File: src/rtl/multi_chan_model_pkg.sv
// rtl/multi_chan_model_pkg.sv - shared types and model function for the multi-channel monitor
package multi_chan_model_pkg;
  localparam int EV_NCH = 4;
  localparam int EV_W   = 8;
  localparam int EV_CW  = (EV_NCH > 1) ? $clog2(EV_NCH) : 1;

  typedef enum logic [1:0] {MODE_ID, MODE_INV, MODE_INC} mode_e;

  typedef struct packed {
    logic [EV_CW-1:0] chan;
    logic [EV_W-1:0]  data;
  } ev_t;

  function automatic logic [EV_W-1:0] model_fn(input mode_e mode, input logic [EV_W-1:0] d);
    case (mode)
      MODE_INV: return ~d;
      MODE_INC: return d + 1'b1;
      default:  return d;
    endcase
  endfunction
endpackage

File: src/rtl/model_event_fifo.sv
// rtl/model_event_fifo.sv - synchronous event FIFO with registered head and full/empty tracking
module model_event_fifo
  import multi_chan_model_pkg::*;
#(
  parameter int DEPTH = 8
) (
  input  logic clk,
  input  logic rst_n,
  input  logic wr_en,
  input  ev_t  wr_data,
  input  logic rd_en,
  output logic rd_valid,
  output ev_t  rd_data,
  output logic full
);
  localparam int AW = $clog2(DEPTH);

  ev_t           mem [DEPTH];
  logic [AW-1:0] wr_ptr, rd_ptr;
  logic [AW:0]   count;
  logic          do_rd;

  assign rd_valid = (count != '0);
  assign full     = (count == (AW+1)'(DEPTH));
  assign do_rd    = rd_en && rd_valid;
  // Gate the head so an empty queue presents all-zero outputs.
  assign rd_data  = rd_valid ? mem[rd_ptr] : '0;

  always_ff @(posedge clk or negedge rst_n) begin
    if (!rst_n) begin
      wr_ptr <= '0;
      rd_ptr <= '0;
      count  <= '0;
    end else begin
      if (wr_en) wr_ptr <= wr_ptr + 1'b1;
      if (do_rd) rd_ptr <= rd_ptr + 1'b1;
      case ({wr_en, do_rd})
        2'b10:   count <= count + 1'b1;
        2'b01:   count <= count - 1'b1;
        default: ;
      endcase
    end
  end

  always_ff @(posedge clk) begin
    if (wr_en) mem[wr_ptr] <= wr_data;
  end
endmodule

File: src/rtl/multi_chan_model_monitor.sv
// rtl/multi_chan_model_monitor.sv - per-channel model pipeline, change detect, round-robin event queue
module multi_chan_model_monitor
  import multi_chan_model_pkg::*;
#(
  parameter int NCH   = EV_NCH,
  parameter int W     = EV_W,
  parameter int LAT   = 2,
  parameter int MODE  = 0,
  parameter int DEPTH = 8,
  parameter int CNTW  = 16
) (
  input  logic                clk,
  input  logic                rst_n,
  input  logic [NCH-1:0]      in_valid,
  input  logic [NCH*W-1:0]    in_data,
  output logic [NCH-1:0]      out_valid,
  output logic [NCH*W-1:0]    out_data,
  output logic                ev_valid,
  input  logic                ev_ready,
  output logic [EV_CW-1:0]    ev_chan,
  output logic [W-1:0]        ev_data,
  output logic                ev_ovf,
  input  logic                clr_cnt,
  output logic [NCH*CNTW-1:0] chg_cnt
);
  logic [NCH-1:0]   pend, grant, overwrite;
  logic [W-1:0]     pval [NCH];
  logic [EV_CW-1:0] rr_last, gsel;
  logic             fifo_full, pop, push_ok;
  ev_t              head, push_ev;

  assign pop = ev_valid && ev_ready;

  // Search starts one past the last granted channel.
  always_comb begin
    push_ok = !fifo_full || pop;
    grant   = '0;
    gsel    = '0;
    for (int i = 0; i < NCH; i++) begin
      automatic int k = (int'(rr_last) + 1 + i) % NCH;
      if (push_ok && grant == '0 && pend[k]) begin
        grant[k] = 1'b1;
        gsel     = EV_CW'(k);
      end
    end
  end

  always_comb begin
    push_ev.chan = gsel;
    push_ev.data = pval[gsel];
  end

  model_event_fifo #(.DEPTH(DEPTH)) u_fifo (
    .clk      (clk),
    .rst_n    (rst_n),
    .wr_en    (|grant),
    .wr_data  (push_ev),
    .rd_en    (pop),
    .rd_valid (ev_valid),
    .rd_data  (head),
    .full     (fifo_full)
  );

  assign ev_chan = head.chan;
  assign ev_data = head.data;

  always_ff @(posedge clk or negedge rst_n) begin
    if (!rst_n) begin
      rr_last <= EV_CW'(NCH - 1);
      ev_ovf  <= 1'b0;
    end else begin
      if (|grant) rr_last <= gsel;
      if (clr_cnt)         ev_ovf <= 1'b0;
      else if (|overwrite) ev_ovf <= 1'b1;
    end
  end

  for (genvar c = 0; c < NCH; c++) begin : g_ch
    logic [W-1:0]    mdl, exit_d, held, pv;
    logic            exit_v, seen, ov, pd, chg;
    logic [CNTW-1:0] cnt;

    always_comb mdl = model_fn(mode_e'(MODE), in_data[c*W +: W]);

    // The final stage is the held output register, so LAT-1 stages precede it.
    if (LAT == 1) begin : g_direct
      assign exit_v = in_valid[c];
      assign exit_d = mdl;
    end else begin : g_pipe
      logic [LAT-2:0] sv;
      logic [W-1:0]   sd [LAT-1];
      always_ff @(posedge clk or negedge rst_n) begin
        if (!rst_n) begin
          sv <= '0;
          for (int k = 0; k < LAT-1; k++) sd[k] <= '0;
        end else begin
          sv[0] <= in_valid[c];
          sd[0] <= mdl;
          for (int k = 1; k < LAT-1; k++) begin
            sv[k] <= sv[k-1];
            sd[k] <= sd[k-1];
          end
        end
      end
      assign exit_v = sv[LAT-2];
      assign exit_d = sd[LAT-2];
    end

    assign chg          = exit_v && (!seen || exit_d != held);
    assign overwrite[c] = chg && pd && !grant[c];

    always_ff @(posedge clk or negedge rst_n) begin
      if (!rst_n) begin
        ov   <= 1'b0;
        held <= '0;
        seen <= 1'b0;
        pd   <= 1'b0;
        pv   <= '0;
        cnt  <= '0;
      end else begin
        ov <= exit_v;
        if (exit_v) begin
          held <= exit_d;
          seen <= 1'b1;
        end
        // A push this cycle reads the old pv, so a new change simply stays pending.
        if (chg) begin
          pd <= 1'b1;
          pv <= exit_d;
        end else if (grant[c]) begin
          pd <= 1'b0;
        end
        if (clr_cnt)               cnt <= '0;
        else if (chg && cnt != '1) cnt <= cnt + 1'b1;
      end
    end

    assign out_valid[c]             = ov;
    assign out_data[c*W +: W]       = held;
    assign pend[c]                  = pd;
    assign pval[c]                  = pv;
    assign chg_cnt[c*CNTW +: CNTW]  = cnt;
  end
endmodule

File: config.mk
export PLATFORM = asap7
export DESIGN_NAME = multi_chan_model_monitor
export DESIGN_NICKNAME = d
export VERILOG_FILES = /design/src/rtl/multi_chan_model_pkg.sv /design/src/rtl/model_event_fifo.sv /design/src/rtl/multi_chan_model_monitor.sv
export SDC_FILE = /design/constraint.sdc
export NUM_CORES = 1
export LEC_CHECK = 0
export BUFFER_PORTS_ARGS = -buffer_cell BUFx4_ASAP7_75t_R
export CELL_PAD_IN_SITES_DETAIL_PLACEMENT = 1
export CELL_PAD_IN_SITES_GLOBAL_PLACEMENT = 2
export CORE_ASPECT_RATIO = 0.75
export CORE_MARGIN = 2.5
export CORE_UTILIZATION = 45
export CORNER = BC
export CTS_BUF_LIST = BUFx8_ASAP7_75t_R
export CTS_CLUSTER_SIZE = 14
export DETAILED_ROUTE_END_ITERATION = 8
export PLACE_DENSITY = 0.87
export SLEW_MARGIN = 20
export SYNTH_ARGS = -nofsm -noshare
export SYNTH_HDL_FRONTEND = slang
export SYNTH_SLANG_ARGS = --single-unit
export TNS_END_PERCENT = 5
File: constraint.sdc
# times in ps, capacitances in fF
create_clock -name clk -period 1110 [get_ports clk]
set_input_delay 333 -clock clk [delete_from_list [all_inputs] [get_ports clk]]
set_output_delay 333 -clock clk [all_outputs]
set_load 1 [all_outputs]
==> out/metrics.csv, run 1 <==
stage;metric;value;unit
outcome;status;completed;
yosys;Main synth FF type;DFFASRHQNx1;
pwr;pwr/cell area;6960;nW/um^2
cells_and_area;Multi-input gate area;84.0;sq um
timing;Slew headroom;24.4;%
floorplan;die width;29.0;um
worst_hold_path;Hold Path Cell Cnt;1;
setup_path;CP cell instances;INVx1, OA211x2, OR3x1, AND3x1, BUFx4;
floorplan;# IOs;152;
setup_path;slowest stage delay, CP;93;ps
yosys;Post-Syn Instances;1336;
drt;final WL;4260;um
grt;pin count of the biggest net entering global routing;94;
timing;final setup vio count;0;
yosys;Yosys top cell by area;DFFASRHQNx1;
cts;# clock sinks;269;
floorplan;Die Y;23.0;um
setup_path;Worst setup EP type;primary output;
flow_run;max_cap viols;0;
cells_and_area;Ant. Diodes;0;
cells_and_area;fin util;53.1;%
cells_and_area;# nets final;1676;
placed_design;buffers added on ports;151;
cells_and_area;Filler Cell Count;2797;
yosys;most frequent cell after synthesis;NAND2x1;
yosys;Post-Syn Area;194;sq um
timing;actual slew at the worst max-slew pin;242;ps
floorplan;core area;420;sq um
yosys;top cells by count, synth;NAND2x1, DFFASRHQNx1, INVx1;
setup_path;Worst setup SP type;register;
setup_path;CP Class;reg2out;
floorplan;Initial Utilization;46.2;%
cts;post_cts resized;0;
timing;skew final;5.37;ps
drt;Routed Antenna Nets;0;
yosys;Post-Syn Area per Cell;0.145;sq um
setup_path;reg-to-reg startpoint;rr_last[1];
yosys;synth top area cells;DFFASRHQNx1, DFFHQNx1, NAND2x1;
floorplan;# rows;65;
placed_design;DP HPWL;3060;um
drt;Post-route DRC;0;
grt;vias in the first global route;11900;
timing;RSZ-0062 raised after global routing;false;
drt;Vias per Instance;7.05;
drt;Iteration-0 DRC Markers;337;
timing;max frequency;1.46;GHz
yosys;Synth top area share;37.0;%
yosys;number of synthesized register bits;269;
cells_and_area;area grow syn2layout;15.0;%
worst_hold_path;Worst Hold Launch;g_ch[2].exit_v;
grt;Overall Global Routing Usage;7.56;%
drt;First-pass DRT Iterations;4;
worst_hold_path;HP Class;reg2reg;
cts;post-CTS setup buffer count;0;
floorplan;Die ar.;665;sq um
cts;clk slew on worst S/H paths;12;ps
cts;CTS buffer count;31;
yosys;Synth cell types;43;
timing;Max Transition Viols Final;0;
drt;vias;12600;
yosys;asr flop ratio synth;70.3;%
cts;TritonCTS clock tree;built;
grt;GRT overflow;0;
yosys;register area share after synthesis;49.0;%
cts;Root Buffer;BUFx8;
cts;Max H-tree Level;1;
setup_path;Slowest-stage cell, CP;DFFASRHQNx1;
setup_path;worst reg2reg path depth;11;
yosys;Yosys warning total;1;
timing;period utilization;61.6;%
placed_design;Final Wtd Congestion;0.540;
cts;count of hold buffers inserted by post-cts repair;0;
pwr;maximum VDD drop;2720;uV
cts;clock latency on the worst-skew pair;66;ps
setup_path;critical path arrival;351;ps
setup_path;largest delay contributor family on the critical path;flip-flops;
grt;first-pass GRT wire length;6560;um
timing;min Tclk post-route;684;ps
worst_hold_path;Min-Delay Endpoint;g_ch[2].seen;
setup_path;reg2reg setup slack;642;ps
setup_path;CP required;777;ps
setup_path;R2R Path End;u_fifo.count[2];
setup_path;WP buf/inv;2;
setup_path;crit-path max FO;23;
cells_and_area;register area;95.0;sq um
cells_and_area;share of layout cells above drive strength 1;32.6;%
pwr;Static Leak;117;nW
timing;final hold vios;0;
setup_path;critical path launch point;u_fifo.rd_ptr[1];
cts;Clock Path Buffers;3;
drt;DR WL/cell;2.38;um
timing;setup TNS;0;ps
[power by group]
group	switching [mW]	total (mW)	internal, mW
Combinational	0.366	0.737	0.371
Sequential	0.0874	0.533	0.445
Clock	0.134	0.281	0.147
Total	0.587	1.55	0.963
[kinds of logic (layout without fill, tap and decap cells)]
logic type / count (synthesis) / after routing / share of synthesized area, %
simple gates: 455 / 455 / 21.0
buf+inv: 264 / 399 / 7.61
other cells: 1 / 189 / 0.0226
xor+xnor: 53 / 53 / 4.39
flops: 269 / 269 / 49.0
compound gates: 293 / 293 / 17.8
fa+ha+maj: 1 / 1 / 0.105
[per-layer routing]
layer	routed length [um]	global-route usage [%]	vias up	part of all wire, %
M3	2020	14.8	526	47
M1	-	-	4754	-
M2	1720	17.7	7169	40
M7	0	0	-	0
M5	164	1.69	0	3.9
M4	353	2.67	155	8.3
M6	0	0	0	0
[worst max-delay path by stage]
stage | to | depth (start not counted)
floorplan | u_fifo.count[2] | 13
global placement | u_fifo.count[2] | 12
detailed placement | u_fifo.count[2] | 12
CTS | ev_chan[0] | 6
global route | ev_data[0] | 5
finish | ev_data[0] | 5
[worst register-to-register path: cells and delay by family, from the launching register on]
kind / cells / stage delay [ps]
flip-flops: 1 / 74
adder cells (fa/ha/maj): 1 / 26
XOR/XNOR: 1 / 21
AO/OA/AOI/OAI: 4 / 159
AND/OR/NAND/NOR: 5 / 174
[layout make-up]
class | instances | share of cell area, %
sequential | 269 | 42.6
multi-input combinational | 802 | 37.7
timing repair buffer | 158 | 7.38
tie | 189 | 3.71
inverter | 184 | 3.63
clock buffer | 35 | 2.75
tap | 130 | 1.70
clock inverter | 22 | 0.504
[flip-flops by register name, summed over array words and instances (netlist names)]
register,count
g_ch.cnt,64
ev_ovf,1
g_ch.held,32
g_ch.seen,4
u_fifo.count,4
rr_last,2
g_ch.exit_d,32
g_ch.pv,32
g_ch.exit_v,4
g_ch.pd,4
u_fifo.rd_ptr,3
u_fifo.wr_ptr,3
u_fifo.mem,80
g_ch.ov,4
[metrics by stage]
step                instances  power (mW)  worst slack [ps]  hold slack [ps]  instance area (sq um)
global route             1789        1.61               410             35.2                    223
CTS                      1786        1.56               392             34.1                    222
floorplan                1524        1.20               485             34.5                    202
finish                   1789        1.55               426             33.8                    223
global placement         1729        1.27               398             35.0                    215
detailed placement       1729        1.28               393             35.6                    215
[cells in the final DEF, fill, tap and decap left out, drive strengths merged, types with 2 or more instances in the layout]
cell type / instances
AOI21: 20
AO32: 9
TIEHI: 189
AND3: 52
NAND2: 228
OR4: 18
AOI221: 3
NOR2: 22
DFFASRHQN: 189
OR3: 53
AO31: 3
XOR2: 18
OA31: 4
BUF: 193
OR2: 29
AND2: 33
OA21: 154
AOI211: 7
AND5: 2
XNOR2: 35
AND4: 7
OAI21: 22
OR5: 9
DFFHQN: 80
AO211: 12
OA211: 46
AO21: 11
INV: 206
No activity file was read; power rests on OpenSTA's default activity.
==> run 2, diff against run 1 <==
CORE_UTILIZATION = 38   (was 45)
PLACE_DENSITY = 0.78   (was 0.87)
clock period = 623 ps   (was 1110 ps; I/O delays follow)
==> out/metrics.csv, run 2 (synthesis gave the netlist of run 1 again) <==
stage;metric;value;unit
outcome;status;completed;
pwr;Static Leak;117;nW
cells_and_area;Largest regs;u_fifo.mem (80), g_ch.cnt (64);
cts;count of hold buffers inserted by post-cts repair;0;
cells_and_area;# nets final;1677;
grt;pin count of the biggest net entering global routing;84;
timing;PnR worst setup slack;131;ps
cells_and_area;commonest non-fill, non-tap cell in the layout;NAND2x1;
drt;Iteration-0 DRC Markers;247;
cells_and_area;area grow syn2layout;15.8;%
cts;Clock Path Buffers;3;
cells_and_area;Filler Cell Count;3119;
cts;Max H-tree Level;1;
worst_hold_path;HP Class;reg2reg;
timing;final setup vio count;0;
setup_path;Worst setup EP type;primary output;
placed_design;DP Area;217;sq um
drt;vias;12700;
drt;Post-route DRC;0;
timing;Slew headroom;35.8;%
flow_run;max_cap viols;0;
timing;actual slew at the worst max-slew pin;206;ps
timing;RSZ-0062 raised after global routing;false;
floorplan;die width;31.1;um
drt;Routed Antenna Nets;0;
drt;Vias per Instance;6.90;
cts;clk slew on worst S/H paths;12;ps
grt;Overall Global Routing Usage;6.72;%
cts;CTS buffer count;30;
drt;final WL;4360;um
drt;DR WL/cell;2.38;um
timing;max frequency;2.03;GHz
floorplan;# rows;71;
timing;final hold slack;37.1;ps
floorplan;Die ar.;763;sq um
timing;min Tclk post-route;492;ps
floorplan;core area;499;sq um
setup_path;Worst setup SP type;register;
grt;vias in the first global route;11800;
timing;final hold vios;0;
cells_and_area;register area;95.0;sq um
timing;Max Transition Viols Final;0;
cts;Root Buffer;BUFx8;
cells_and_area;share of layout cells above drive strength 1;32.8;%
drt;First-pass DRT Iterations;4;
timing;skew final;4.97;ps
placed_design;dpl ws;148;ps
cells_and_area;Ant. Diodes;0;
pwr;maximum VDD drop;4220;uV
cts;# clock sinks;269;
setup_path;crit-path max FO;83;
pwr;pwr/cell area;12400;nW/um^2
placed_design;DP HPWL;3160;um
grt;first-pass GRT wire length;6670;um
timing;setup TNS;0;ps
cells_and_area;max reg flops;80;
setup_path;CP cell instances;BUFx6f, NAND2x1, OA211x2, OR3x1, AND3x1, BUFx4;
setup_path;CP required;436;ps
cells_and_area;Multi-input gate area;84.0;sq um
floorplan;Initial Utilization;38.8;%
floorplan;Die Y;24.6;um
cts;clock latency on the worst-skew pair;66;ps
setup_path;critical path arrival;305;ps
placed_design;buffers added on ports;151;
setup_path;CP Class;reg2out;
setup_path;Slowest-stage cell, CP;DFFASRHQNx1;
placed_design;Final Wtd Congestion;0.538;
cts;post-CTS setup buffer count;0;
timing;period utilization;78.9;%
cells_and_area;final instance area;224;sq um
cts;post_cts resized;0;
cells_and_area;Biggest register;u_fifo.mem;
cells_and_area;commonest cells after routing, fill and taps aside;NAND2x1, INVx1, DFFASRHQNx1, TIEHIx1, OA21x2;
grt;GRT overflow;0;
setup_path;slowest stage delay, CP;42;ps
floorplan;# IOs;152;
cts;TritonCTS clock tree;built;
==> run 2: changes by cell type in the layout (fill, tap and decap cells not counted) <==
cell     before  now
BUFx3         4    8
BUFx8        35   39
INVx1       195  192
BUFx16f       1    0
INVx2         8    7
BUFx10        1    0
INVx3         3    1
==> run 2: final timing paths <==
| path | start | endpoint | slack [ps] | cells past startpoint |
|---|---|---|---|---|
| worst max-delay path | u_fifo.rd_ptr[0] | ev_data[4] | 131 | 6 |
| worst min-delay path | g_ch[3].exit_v | g_ch[3].seen | 37 | 1 |
| worst max register to register | rr_last[0] | u_fifo.count[2] | 242 | 11 |
| worst min register to register | g_ch[3].exit_v | g_ch[3].seen | 37 | 1 |
| max in group asynchronous | rst_n | rr_last[0] | 344 | 2 |
| min in group asynchronous | rst_n | g_ch[3].cnt[3] | 136 | 1 |
==> run 2: layout make-up <==
type,instances,share of cell area [%]
Clock inverter,16,0.351
Tap cell,178,2.31
Inverter,184,3.61
Timing Repair Buffer,160,7.24
Tie cell,189,3.68
Sequential cell,269,42.3
Multi-Input combinational cell,802,37.4
Clock buffer,39,3.04
==> run 2: metal layers <==
metal,up-vias,routed length (um),GRT usage (%)
M6,0,0,0
M1,4756,-,-
M2,7221,1790,15.4
M4,169,317,2.28
M5,2,212,1.89
M7,-,0,0
M3,520,2040,13.2
==> run 2: worst max-delay path, delay by kind of cell, from the launching register on <==
family	cells	cell delay (ps)
flip-flops	1	42
buffers and inverters	2	48
AO/OA/AOI/OAI	1	24
AND/OR/NAND/NOR	3	69
==> run 2: power breakdown <==
group / leakage [nW] / switching, mW / internal, mW / total (mW)
clock: 6.30 / 0.234 / 0.287 / 0.522
sequential: 33.2 / 0.142 / 0.794 / 0.936
combinational: 77.9 / 0.664 / 0.653 / 1.32
==> run 2: per-stage QoR <==
stage | total power, mW | std cells | util [%]
global placement | 2.26 | 1782 | 43.4
global route | 2.88 | 1837 | 45.0
floorplan | 2.14 | 1524 | -
CTS | 2.79 | 1837 | 45.0
detailed placement | 2.27 | 1782 | 43.4
finish | 2.77 | 1837 | 45.0
==> run 3, diff against run 2 <==
clock period = 400 ps   (was 623 ps; I/O delays follow)
==> out/metrics.csv, run 3 (synthesis gave the netlist of run 1 again) <==
stage;metric;value;unit
outcome;status;completed;
placed_design;DP HPWL;3230;um
timing;max frequency;2.51;GHz
worst_hold_path;Hold Path Cell Cnt;1;
pwr;Static Leak;120;nW
cts;TritonCTS clock tree;built;
floorplan;die width;31.1;um
setup_path;crit-path max FO;83;
timing;final setup vio count;0;
flow_run;max_cap viols;0;
drt;Post-route DRC;0;
cells_and_area;max reg flops;80;
cts;Root Buffer;BUFx8;
timing;Max Transition Viols Final;0;
drt;First-pass DRT Iterations;4;
pwr;pwr/cell area;19600;nW/um^2
worst_hold_path;HP Class;reg2reg;
setup_path;Worst setup SP type;register;
grt;Overall Global Routing Usage;6.86;%
cts;CTS buffer count;34;
grt;pin count of the biggest net entering global routing;84;
timing;skew final;3.98;ps
drt;final WL;4420;um
timing;setup TNS;0;ps
drt;Vias per Instance;6.88;
cells_and_area;final instance area;227;sq um
timing;RSZ-0062 raised after global routing;false;
cts;Max H-tree Level;2;
setup_path;CP Class;reg2out;
drt;wl on M2;1860;um
timing;period utilization;99.7;%
pwr;maximum VDD drop;7430;uV
floorplan;Die ar.;763;sq um
placed_design;buffers added on ports;151;
drt;DR WL M3;2020;um
setup_path;critical path arrival;279;ps
cells_and_area;commonest non-fill, non-tap cell in the layout;NAND2x1;
cells_and_area;Ant. Diodes;0;
cts;clock latency on the worst-skew pair;62;ps
timing;min Tclk post-route;399;ps
timing;final hold slack;33.4;ps
placed_design;Final Wtd Congestion;0.543;
cts;Clock Path Buffers;3;
timing;final hold vios;0;
drt;Iteration-0 DRC Markers;278;
drt;vias;12800;
drt;DR WL/cell;2.38;um
floorplan;Die Y;24.6;um
setup_path;CP required;280;ps
cts;post-CTS setup buffer count;0;
setup_path;worst reg2reg path depth;11;
placed_design;DP Area;219;sq um
cts;# clock sinks;269;
grt;vias in the first global route;11900;
cells_and_area;commonest cells after routing, fill and taps aside;NAND2x1, INVx1, DFFASRHQNx1, TIEHIx1, OA21x2;
cells_and_area;Filler Cell Count;3175;
drt;Routed Antenna Nets;0;
cts;clk slew on worst S/H paths;12;ps
setup_path;reg2reg setup slack;45;ps
floorplan;Initial Utilization;38.8;%
grt;GRT overflow;0;
cells_and_area;# nets final;1697;
cells_and_area;area grow syn2layout;17.2;%
drt;wire length on M4;368;um
setup_path;Worst setup EP type;primary output;
cells_and_area;share of layout cells above drive strength 1;33.8;%
floorplan;# rows;71;
cells_and_area;Biggest register;u_fifo.mem;
cells_and_area;Largest regs;u_fifo.mem (80), g_ch.cnt (64);
floorplan;core area;499;sq um
floorplan;# IOs;152;
grt;first-pass GRT wire length;6760;um
timing;Slew headroom;48.1;%
timing;actual slew at the worst max-slew pin;166;ps
[run 3: changes by cell type in the layout (fill, tap and decap cells not counted), moves of 2 or more]
cell	before	now
INVx2	7	4
INVx1	192	189
BUFx3	8	18
INVx4	0	2
INVx3	1	4
BUFx6f	1	6
BUFx8	39	44
[run 3: final timing paths]
kind,from,to
setup / recovery,u_fifo.rd_ptr[0],ev_data[6]
hold / removal,g_ch[2].exit_v,g_ch[2].seen
setup reg to reg,rr_last[1],u_fifo.count[2]
hold reg to reg,g_ch[2].exit_v,g_ch[2].seen
max in group asynchronous,rst_n,g_ch[0].pv[3]
min in group asynchronous,rst_n,g_ch[3].cnt[3]
[run 3: area by class of cell]
| class | instances | area, sq um | area share [%] |
|---|---|---|---|
| clock inverter | 15 | 0.875 | 0.385 |
| tie | 189 | 8.27 | 3.64 |
| inverter | 184 | 8.09 | 3.56 |
| tap | 178 | 5.19 | 2.29 |
| sequential | 269 | 95.0 | 41.8 |
| timing repair buffer | 176 | 18.0 | 7.94 |
| multi-input combinational | 802 | 84.1 | 37.0 |
| clock buffer | 43 | 7.52 | 3.31 |
[run 3: timing repair]
action                                 CTS  global route
hold buffers                             0             0
endpoints found under the hold margin    0             0
setup endpoints to repair                0             3
resized for setup                        0             1
[run 3: per-stage QoR]
| stage | power, mW | setup slack (ps) | std cells | util [%] |
|---|---|---|---|---|
| 6_report | 4.45 | 1.10 | 1856 | 45.5 |
| 5_1_grt | 4.62 | 2.12 | 1856 | 45.5 |
| 4_1_cts | 4.48 | 14.8 | 1856 | 45.5 |
| 3_5_place_dp | 3.60 | 9.26 | 1798 | 43.8 |
| 3_3_place_gp | 3.59 | 12.6 | 1798 | 43.8 |
| 2_1_floorplan | 3.33 | 0.191 | 1524 | - |
[run 3: power by group]
part / switching (mW) / internal [mW]
Sequential: 0.210 / 1.24
Combinational: 1.07 / 1.05
Clock: 0.384 / 0.496
Total: 1.67 / 2.79
[run 3: worst max-delay path, cell delays in order (launching register included)]
cell and delay, ps:
DFFASRHQNx1 40, BUFx8 34, NAND2x1 27, OA211x2 23, OR3x1 13, AND3x1 21, BUFx4 20
[run 3: per-layer routing]
metal | share of wire (%) | global-route usage, %
M7 | 0 | 0
M6 | 0 | 0
M5 | 4.0 | 1.83
M4 | 8.3 | 2.70
M3 | 46 | 12.9
M2 | 42 | 16.2
